**src/rtl/bus_invert_rx_if.sv**
```systemverilog
// rtl/bus_invert_rx_if.sv - coded-bus input and decoded-word output handshakes
interface bus_invert_rx_if #(
    parameter int DATA_W = 8
);
    logic [DATA_W-1:0] bus_data;
    logic              bus_inv;
    logic              bus_valid;
    logic              bus_ready;
    logic [DATA_W-1:0] out_data;
    logic              out_valid;
    logic              out_ready;

    modport slave (
        input  bus_data, bus_inv, bus_valid, out_ready,
        output bus_ready, out_data, out_valid
    );

    modport master (
        output bus_data, bus_inv, bus_valid, out_ready,
        input  bus_ready, out_data, out_valid
    );
endinterface

```
**src/rtl/bus_invert_rx.sv**
```systemverilog
// rtl/bus_invert_rx.sv - bus-invert decoder with FWFT buffer, rule checker and toggle counter
module bus_invert_rx #(
    parameter int DATA_W = 8,
    parameter int DEPTH  = 4,
    parameter int CNT_W  = 16
) (
    input  logic               clk,
    input  logic               rst_n,
    bus_invert_rx_if.slave     bus,
    input  logic               clr_stats,
    output logic               proto_err,
    output logic [CNT_W-1:0]   toggle_cnt
);
    localparam int AW = $clog2(DEPTH);
    localparam int CW = $clog2(DATA_W + 2);
    localparam logic [CW-1:0] HALF = CW'(DATA_W / 2);

    typedef enum logic [1:0] {LVL_EMPTY, LVL_PARTIAL, LVL_FULL} level_e;

    function automatic logic [CW-1:0] popcnt(input logic [DATA_W-1:0] v);
        logic [CW-1:0] c;
        c = '0;
        for (int i = 0; i < DATA_W; i++) c = c + CW'(v[i]);
        return c;
    endfunction

    level_e            level;
    logic [AW:0]       count_q, count_d;
    logic [AW-1:0]     wr_ptr_q, rd_ptr_q;
    logic [DATA_W-1:0] mem_q [DEPTH];
    logic [DATA_W-1:0] hold_q;
    logic [DATA_W-1:0] prev_bus_q;
    logic              prev_inv_q;
    logic              proto_err_q, proto_err_d;
    logic [CNT_W-1:0]  toggle_cnt_q, toggle_cnt_d;
    logic              accept, pop, legal;
    logic [DATA_W-1:0] decoded;
    logic [CW-1:0]     hamming, inc;
    logic [CNT_W:0]    sum;

    always_comb begin
        level = LVL_PARTIAL;
        if (count_q == '0)                  level = LVL_EMPTY;
        else if (count_q == (AW+1)'(DEPTH)) level = LVL_FULL;
    end

    // Ready depends only on the registered occupancy, never on out_ready.
    assign bus.bus_ready = (level != LVL_FULL);
    assign bus.out_valid = (level != LVL_EMPTY);
    assign bus.out_data  = (level != LVL_EMPTY) ? mem_q[rd_ptr_q] : hold_q;

    assign accept  = bus.bus_valid && bus.bus_ready;
    assign pop     = bus.out_valid && bus.out_ready;
    assign decoded = bus.bus_inv ? ~bus.bus_data : bus.bus_data;
    assign count_d = count_q + (AW+1)'(accept) - (AW+1)'(pop);

    always_comb begin
        hamming      = popcnt(decoded ^ prev_bus_q);
        inc          = popcnt(bus.bus_data ^ prev_bus_q) + CW'(bus.bus_inv ^ prev_inv_q);
        legal        = bus.bus_inv ? (hamming > HALF) : (hamming <= HALF);
        sum          = {1'b0, toggle_cnt_q} + (CNT_W+1)'(inc);
        proto_err_d  = proto_err_q;
        toggle_cnt_d = toggle_cnt_q;
        if (clr_stats) begin
            proto_err_d  = 1'b0;
            toggle_cnt_d = '0;
        end else if (accept) begin
            if (!legal) proto_err_d = 1'b1;
            toggle_cnt_d = sum[CNT_W] ? '1 : sum[CNT_W-1:0];
        end
    end

    always_ff @(posedge clk or negedge rst_n) begin
        if (!rst_n) begin
            count_q      <= '0;
            wr_ptr_q     <= '0;
            rd_ptr_q     <= '0;
            hold_q       <= '0;
            prev_bus_q   <= '0;
            prev_inv_q   <= 1'b0;
            proto_err_q  <= 1'b0;
            toggle_cnt_q <= '0;
        end else begin
            count_q      <= count_d;
            proto_err_q  <= proto_err_d;
            toggle_cnt_q <= toggle_cnt_d;
            if (accept) begin
                wr_ptr_q   <= wr_ptr_q + AW'(1);
                prev_bus_q <= bus.bus_data;
                prev_inv_q <= bus.bus_inv;
            end
            if (pop) begin
                rd_ptr_q <= rd_ptr_q + AW'(1);
                hold_q   <= mem_q[rd_ptr_q];
            end
        end
    end

    // Storage needs no reset: only slots between the pointers are ever read.
    always_ff @(posedge clk) begin
        if (accept) mem_q[wr_ptr_q] <= decoded;
    end

    assign proto_err  = proto_err_q;
    assign toggle_cnt = toggle_cnt_q;
endmodule

```
**src/flat_wrapper.sv**
```systemverilog
// flat-port wrapper written by rule: the top's interface ports become plain ports
module bus_invert_rx_flat 
#(
    parameter int DATA_W = 8,
    parameter int DEPTH  = 4,
    parameter int CNT_W  = 16
)
  (clk, rst_n, clr_stats, proto_err, toggle_cnt, bus_bus_data, bus_bus_inv, bus_bus_valid, bus_out_ready, bus_bus_ready, bus_out_data, bus_out_valid);
  bus_invert_rx_if #(.DATA_W(DATA_W)) bus_i ();
  input  logic clk;
  input  logic rst_n;
  input  logic clr_stats;
  output logic proto_err;
  output logic [CNT_W-1:0] toggle_cnt;
  input wire logic [$bits(bus_i.bus_data)-1:0] bus_bus_data;
  input wire logic [$bits(bus_i.bus_inv)-1:0] bus_bus_inv;
  input wire logic [$bits(bus_i.bus_valid)-1:0] bus_bus_valid;
  input wire logic [$bits(bus_i.out_ready)-1:0] bus_out_ready;
  output wire logic [$bits(bus_i.bus_ready)-1:0] bus_bus_ready;
  output wire logic [$bits(bus_i.out_data)-1:0] bus_out_data;
  output wire logic [$bits(bus_i.out_valid)-1:0] bus_out_valid;
  assign bus_i.bus_data = bus_bus_data;
  assign bus_i.bus_inv = bus_bus_inv;
  assign bus_i.bus_valid = bus_bus_valid;
  assign bus_i.out_ready = bus_out_ready;
  assign bus_bus_ready = bus_i.bus_ready;
  assign bus_out_data = bus_i.out_data;
  assign bus_out_valid = bus_i.out_valid;
  bus_invert_rx #(.DATA_W(DATA_W), .DEPTH(DEPTH), .CNT_W(CNT_W)) u_core (.clk(clk), .rst_n(rst_n), .bus(bus_i), .clr_stats(clr_stats), .proto_err(proto_err), .toggle_cnt(toggle_cnt));
endmodule
```
**config.mk**
```make
export PLATFORM = ihp-sg13g2
export DESIGN_NAME = bus_invert_rx_flat
export DESIGN_NICKNAME = d
export VERILOG_FILES = /design/src/rtl/bus_invert_rx_if.sv /design/src/rtl/bus_invert_rx.sv /design/src/flat_wrapper.sv
export SDC_FILE = /design/constraint.sdc
export NUM_CORES = 1
export LEC_CHECK = 0
export BUFFER_PORTS_ARGS = -buffer_cell sg13g2_buf_2
export CAP_MARGIN = 20
export CORE_MARGIN = 25
export CORE_UTILIZATION = 64
export CTS_CLUSTER_DIAMETER = 30
export DETAILED_ROUTE_END_ITERATION = 12
export MAX_ROUTING_LAYER = Metal4
export PLACE_DENSITY_LB_ADDON = 0.25
export SYNTH_ARGS = -nofsm -noshare
export SYNTH_HDL_FRONTEND = slang
export SYNTH_SLANG_ARGS = --single-unit
export TNS_END_PERCENT = 20
```
**constraint.sdc**
```tcl
create_clock -name clk -period 4.2 [get_ports clk]
set_input_delay 0.84 -clock clk [delete_from_list [all_inputs] [get_ports clk]]
set_output_delay 0.84 -clock clk [all_outputs]
set_load 0.02 [all_outputs]
```
==> results.sh, run 1 <==
export IMPL_critPathKind="input pin to flop"
export IMPL_rsz0062_at_grt="false"
export IMPL_clock_root_buffer="buf_4"
export IMPL_drive_gt1_frac=0.1241
export IMPL_layout_nets=541
export IMPL_cp_cell_sequence="buf_2 -> xnor2_1 -> xnor2_1 -> xnor2_1 -> o21ai_1 -> a221oi_1 -> xnor2_1 -> xnor2_1 -> a21o_2 -> a221oi_1 -> a21oi_2 -> buf_1 -> and4_2 -> nor3_1"
export IMPL_grt_usage=0.1004
export IMPL_cpMostUsedCell="xnor2_1"
export IMPL_slew_headroom=0.8149
export IMPL_netlist_top_cells_count="dfrbpq_1, nand2_1, a21oi_1"
export IMPL_status="finished, violations left"
export IMPL_fmax_mhz=328.2
export IMPL_areaGrowthSynthToFinish_pct=12.34
export IMPL_setup_viol_count_final=0
export IMPL_worstMarginPinSlew_ns=0.4641
export IMPL_hp_class="flop to flop"
export IMPL_fin_crit_sh=0.7255
export IMPL_multi_input_area_um2=3727
export IMPL_dp_cells=508
export IMPL_grt_pass1_vias=3495
export IMPL_yosys_warnings=1
export IMPL_p_total_mw=2.972
export IMPL_clkTransAtPathRegs_ns=0.03
export IMPL_use_metal4=0.002623
export IMPL_postCtsSetupBuffers=0
export IMPL_r2r_slack_ns=1.55
export IMPL_syn_cell_area_um2=7659
export IMPL_r2r_start="u_core.prev_bus_q[0]"
export IMPL_fin_setup_tns_ns=0
export IMPL_coreArea_um2=11480
export IMPL_yosys_cell_types_count=35
export IMPL_seqCellArea_um2=3576
export IMPL_portBuffers=40
export IMPL_crit_path_end_kind="flop"
export IMPL_yosysMostFrequentCell="dfrbpq_1"
export IMPL_yosysSeqAreaShare=0.4670
export IMPL_die_x_um=159.4
export IMPL_cts_htree_levels=4
export IMPL_numCtsBuffers=17
export IMPL_wire_per_inst_um=25.06
export IMPL_worstPathRequired_ns=4.39
export IMPL_ys_seq_elements=73
export IMPL_nWellTaps=0
export IMPL_post_drt_via_cell_ratio=6.383
export IMPL_start_util=0.6670
export IMPL_ios=41
export IMPL_drtIter0Drc=237
export IMPL_startpoint="bus_bus_data[0]"
export IMPL_dieArea_um2=25410
export IMPL_crit_fanout=8
export IMPL_startpoint_type="input pin"
export IMPL_dieHeight_um=159.4
export IMPL_p_leak_nw=231.3
export IMPL_slowest_delay_ns=0.25
export IMPL_drt_total_wl_um=13330
export IMPL_holdWs_ns=0.2844
export IMPL_gr_total_overflow=0
export IMPL_violations="max-fanout violations"
export IMPL_vdd_ir_drop_max_v=0.003827
export IMPL_p_per_area_nw_per_um2=345.4
export IMPL_maxSlewViolCount=0
export IMPL_antenna_found_initial=0
export IMPL_cts_tree="done"
export IMPL_vias=3396
export IMPL_antennaDiodeCount=0
export IMPL_critical_path_arrival_ns=3.24
export IMPL_grt_busiest_layer="Metal2"
export IMPL_clock_sinks=73
export IMPL_dp_hpwl_um=10230
export IMPL_grt_use_metal3=0.1102
export IMPL_insertion_delay_ns=0.33
export IMPL_finClkSkew_ns=0.005660
export IMPL_crit_slowest_cell="xnor2_1"
export IMPL_min_period_ns=3.047
export IMPL_clockBufferDepth=2
export IMPL_instances_no_fill=532
export IMPL_synth_area_leaders="dfrbpq_1, xnor2_1, mux2_1, a21oi_1, o21ai_1"
export IMPL_drc=0
export IMPL_cp_num_buf_inv=2
export IMPL_hold_violations=0
export IMPL_synth_top_area_frac=0.4670
export IMPL_postCtsHoldBufs=0
export IMPL_synthFlopType="dfrbpq_1"
export IMPL_use_metal2=0.1854
export IMPL_crit_family="XOR/XNOR gates"
export IMPL_drv_fanout=1
export IMPL_grt_max_degree=17
export IMPL_grt_pass1_wl_um=21660
export IMPL_final_fill_count=507
export IMPL_rows=28
export IMPL_yosys_area_top_type="dfrbpq_1"
export IMPL_min_from="u_core.proto_err"
export IMPL_routabilityCongestion=0.6124
export IMPL_drv_cap=0
export IMPL_drtAntennaViolNets=0
export IMPL_syn_avg_cell_area_um2=17.57
export IMPL_netlist_instances=436
export IMPL_firstDrtPassIters=4
export IMPL_cts_resized=0
==> state kept, by name (all words and copies together), names as in the netlist <==
| name | flops |
|---|---|
| u_core.hold_q | 8 |
| u_core.prev_inv_q | 1 |
| u_core.rd_ptr_q | 2 |
| u_core.toggle_cnt | 16 |
| u_core.mem_q | 32 |
| u_core.count_q | 3 |
| u_core.proto_err | 1 |
| u_core.wr_ptr_q | 2 |
| u_core.prev_bus_q | 8 |
==> per-layer routing <==
| layer | up-vias | wire (um) |
|---|---|---|
| Metal1 | 1745 | - |
| Metal3 | 79 | 5713 |
| Metal5 | - | 0 |
| Metal2 | 1572 | 7070 |
| Metal4 | 0 | 548 |
==> path summary, 6_finish.rpt <==
check | endpoint | depth (start not counted)
hold reg to reg | u_core.proto_err | 2
setup reg to reg | u_core.toggle_cnt[6] | 13
max in group asynchronous | u_core.hold_q[1] | 4
min in group asynchronous | u_core.toggle_cnt[2] | 1
setup / recovery | u_core.toggle_cnt[6] | 14
hold / removal | u_core.proto_err | 2
==> where the power goes <==
| part | switching, mW | internal [mW] |
|---|---|---|
| Clock | 0.188 | 0.291 |
| Combinational | 0.594 | 0.517 |
| Sequential | 0.102 | 1.28 |
==> stage by stage <==
stage / utilization / worst slack [ns] / area (um^2)
finish: 0.7494 / 1.153 / 8604
global route: 0.7494 / 0.9504 / 8604
CTS: 0.7494 / 1.196 / 8604
detailed placement: 0.7119 / 0.8576 / 8174
global placement: 0.7119 / 1.029 / 8174
floorplan: - / 1.357 / 7884
==> layout make-up <==
type,count,area share
clock buffers,17,0.04555
clock inverters,7,0.004429
tie cells,32,0.02699
repair buffers,69,0.06664
inverters,12,0.007592
flip-flops and latches,73,0.4156
multi-input cells,322,0.4332
==> worst min-delay path: stages (launching register included) <==
cell,delay [ns]
dfrbpq_1,0.18
a21oi_1,0.05
nor2_1,0.03
==> cell usage in the layout (no fill, tap or decap), drive strengths merged <==
master / instances
nor2: 23
a221oi: 10
nand3: 17
nand3b: 1
a22oi: 4
tiehi: 32
or2: 4
xor2: 10
nand2b: 5
mux2: 30
and4: 7
dfrbpq: 73
nor3: 10
or3: 2
nand4: 1
mux4: 8
a21o: 8
nor2b: 5
xnor2: 37
o21ai: 39
buf: 86
and2: 10
inv: 19
a21oi: 41
nand2: 47
and3: 3
==> logic make-up after synthesis <==
kind of cell / Yosys count / share of synthesized area
flip-flops: 73 / 0.4670
buffers and inverters: 40 / 0.04549
AO/OA/AOI/OAI: 102 / 0.1336
XOR/XNOR: 47 / 0.08908
AND/OR/NAND/NOR: 135 / 0.1526
multiplexers: 38 / 0.1114
other: 1 / 0.0009477
No activity file was read; power rests on OpenSTA's default activity.
==> run 2: changes to the inputs <==
- CORE_UTILIZATION: 64 -> 60
- clock period: 4.2 -> 3 ns (I/O delays scaled with it)
==> run 2 against run 1 <==
- the flow still finishes with violations (max-fanout violations)
- die area increased by 4.6%
- highest routed layer unchanged
- clock power increased by 41%
- worst setup slack got worse by 0.78 ns
- first-iteration DRC count decreased by 7.2%
- clock skew about the same
- non-clock buffer count increased by 5
- global-route usage decreased by 0.32 points
==> results.sh, run 2 (synthesis results as in run 1) <==
export IMPL_wl_metal4_um=507
export IMPL_antenna_found_initial=0
export IMPL_clock_sinks=73
export IMPL_drive_gt1_frac=0.1229
export IMPL_p_int_mw=2.928
export IMPL_slew_headroom=0.8281
export IMPL_violations="max-fanout violations"
export IMPL_cts_tree="done"
export IMPL_drc=0
export IMPL_hold_depth=2
export IMPL_numCtsBuffers=17
export IMPL_routabilityCongestion=0.6303
export IMPL_power_frac_seq=0.467
export IMPL_swShare=0.2947
export IMPL_coreArea_um2=12310
export IMPL_grt_max_degree=17
export IMPL_cts_resized=0
export IMPL_hold_violations=0
export IMPL_drv_cap=0
export IMPL_critPathKind="input pin to flop"
export IMPL_vdd_ir_drop_max_v=0.005498
export IMPL_clockBufferDepth=2
export IMPL_gr_total_overflow=0
export IMPL_top_register="u_core.mem_q"
export IMPL_ios=41
export IMPL_dp_hpwl_um=10130
export IMPL_power_frac_comb=0.370
export IMPL_largest_reg_flops=32
export IMPL_maxSlewViolCount=0
export IMPL_worstMarginPinSlew_ns=0.4309
export IMPL_die_x_um=163.0
export IMPL_worstPathRequired_ns=3.19
export IMPL_layout_nets=546
export IMPL_p_leak_nw=279.7
export IMPL_metal2Wirelength_um=7049
export IMPL_drtAntennaViolNets=0
export IMPL_post_drt_via_cell_ratio=6.274
export IMPL_hp_class="flop to flop"
export IMPL_postCtsSetupBuffers=0
export IMPL_grt_pass1_vias=3345
export IMPL_insertion_delay_ns=0.34
export IMPL_fin_crit_sh=0.8746
export IMPL_rows=29
export IMPL_dieArea_um2=26560
export IMPL_drt_total_wl_um=13240
export IMPL_preCtsSetupSlack_ns=0.05640
export IMPL_portBuffers=40
export IMPL_final_fill_count=573
export IMPL_finClkSkew_ns=0.005646
export IMPL_critical_path_arrival_ns=2.81
export IMPL_p_per_area_nw_per_um2=480.5
export IMPL_crit_fanout=8
export IMPL_postCtsHoldBufs=0
export IMPL_fmax_mhz=381.1
export IMPL_min_period_ns=2.624
export IMPL_setup_viol_count_final=0
export IMPL_ff2ff_path_depth=13
export IMPL_layout_common_cells="dfrbpq_1, nand2_1, a21oi_1, buf_2, o21ai_1"
export IMPL_drtIter0Drc=220
export IMPL_grt_usage=0.09718
export IMPL_wire_per_inst_um=24.65
export IMPL_p_sw_mw=1.224
export IMPL_areaGrowthSynthToFinish_pct=12.82
export IMPL_cts_htree_levels=4
export IMPL_grt_pass1_wl_um=21180
export IMPL_dieHeight_um=163.0
export IMPL_nWellTaps=0
export IMPL_setup_ws_ns=0.3763
export IMPL_vias=3369
export IMPL_start_util=0.6220
export IMPL_dr_wl_metal3_um=5680
export IMPL_crit_path_end_kind="flop"
export IMPL_antennaDiodeCount=0
export IMPL_p_clk_frac=0.163
export IMPL_firstDrtPassIters=4
export IMPL_multi_input_area_um2=3727
export IMPL_seqCellArea_um2=3576
export IMPL_rsz0062_at_grt="false"
export IMPL_final_common_cell="dfrbpq_1"
export IMPL_fin_setup_tns_ns=0
export IMPL_startpoint_type="input pin"
export IMPL_status="finished, violations left"
export IMPL_drv_fanout=1
export IMPL_clkTransAtPathRegs_ns=0.03
export IMPL_clock_root_buffer="buf_4"
## run 2: final cells by class
cell class	count	area share
clock buffer	17	0.04536
multi-input combinational	322	0.4313
timing repair buffer	74	0.07056
tie	32	0.02688
inverter	12	0.007560
clock inverter	7	0.004410
sequential	73	0.4139
## run 2: metal layers
metal   GRT usage  share of wire
Metal5          -              0
Metal2     0.1842           0.53
Metal4   0.001888          0.038
Metal3     0.1036           0.43
## run 2: final timing paths
| path | startpoint | to | slack, ns |
|---|---|---|---|
| min in group asynchronous | rst_n | u_core.toggle_cnt[15] | 0.52 |
| setup / recovery | bus_bus_data[0] | u_core.toggle_cnt[8] | 0.38 |
| hold reg to reg | u_core.mem_q[3][7] | u_core.mem_q[3][7] | 0.29 |
| max in group asynchronous | rst_n | u_core.rd_ptr_q[1] | 1.78 |
| setup reg to reg | u_core.prev_bus_q[1] | u_core.toggle_cnt[8] | 0.50 |
| hold / removal | u_core.mem_q[3][7] | u_core.mem_q[3][7] | 0.29 |
## run 2: power groups by stage
stage | logic (mW) | registers [mW] | clock network (mW)
6_report | 1.54 | 1.94 | 0.676
5_1_grt | 1.70 | 1.96 | 0.734
4_1_cts | 1.54 | 1.94 | 0.690
3_5_place_dp | 1.53 | 1.95 | 0
3_3_place_gp | 1.48 | 1.93 | 0
2_1_floorplan | 1.19 | 1.91 | 0
## run 2: worst max-delay path, cell delays in order
cell      delay (ns)
buf_2           0.07
xnor2_1         0.11
xnor2_1         0.19
xnor2_1         0.18
o21ai_1         0.10
a221oi_1        0.18
xnor2_1         0.21
xnor2_1         0.17
a21o_2          0.19
a221oi_1        0.25
a21oi_2         0.15
buf_1           0.15
buf_1           0.11
a221oi_1        0.15
## run 2: metrics by stage
step                      utilization  total power, mW  cells  area [um^2]  hold slack (ns)
after floorplan                     -            3.097    467         7884           0.2622
after global placement         0.6668            3.412    513         8210           0.2714
after detailed placement       0.6668            3.476    513         8210           0.2706
after CTS                      0.7017            4.168    537         8640           0.2875
after global routing           0.7017            4.395    537         8640           0.3035
final                          0.7017            4.151    537         8640           0.2863
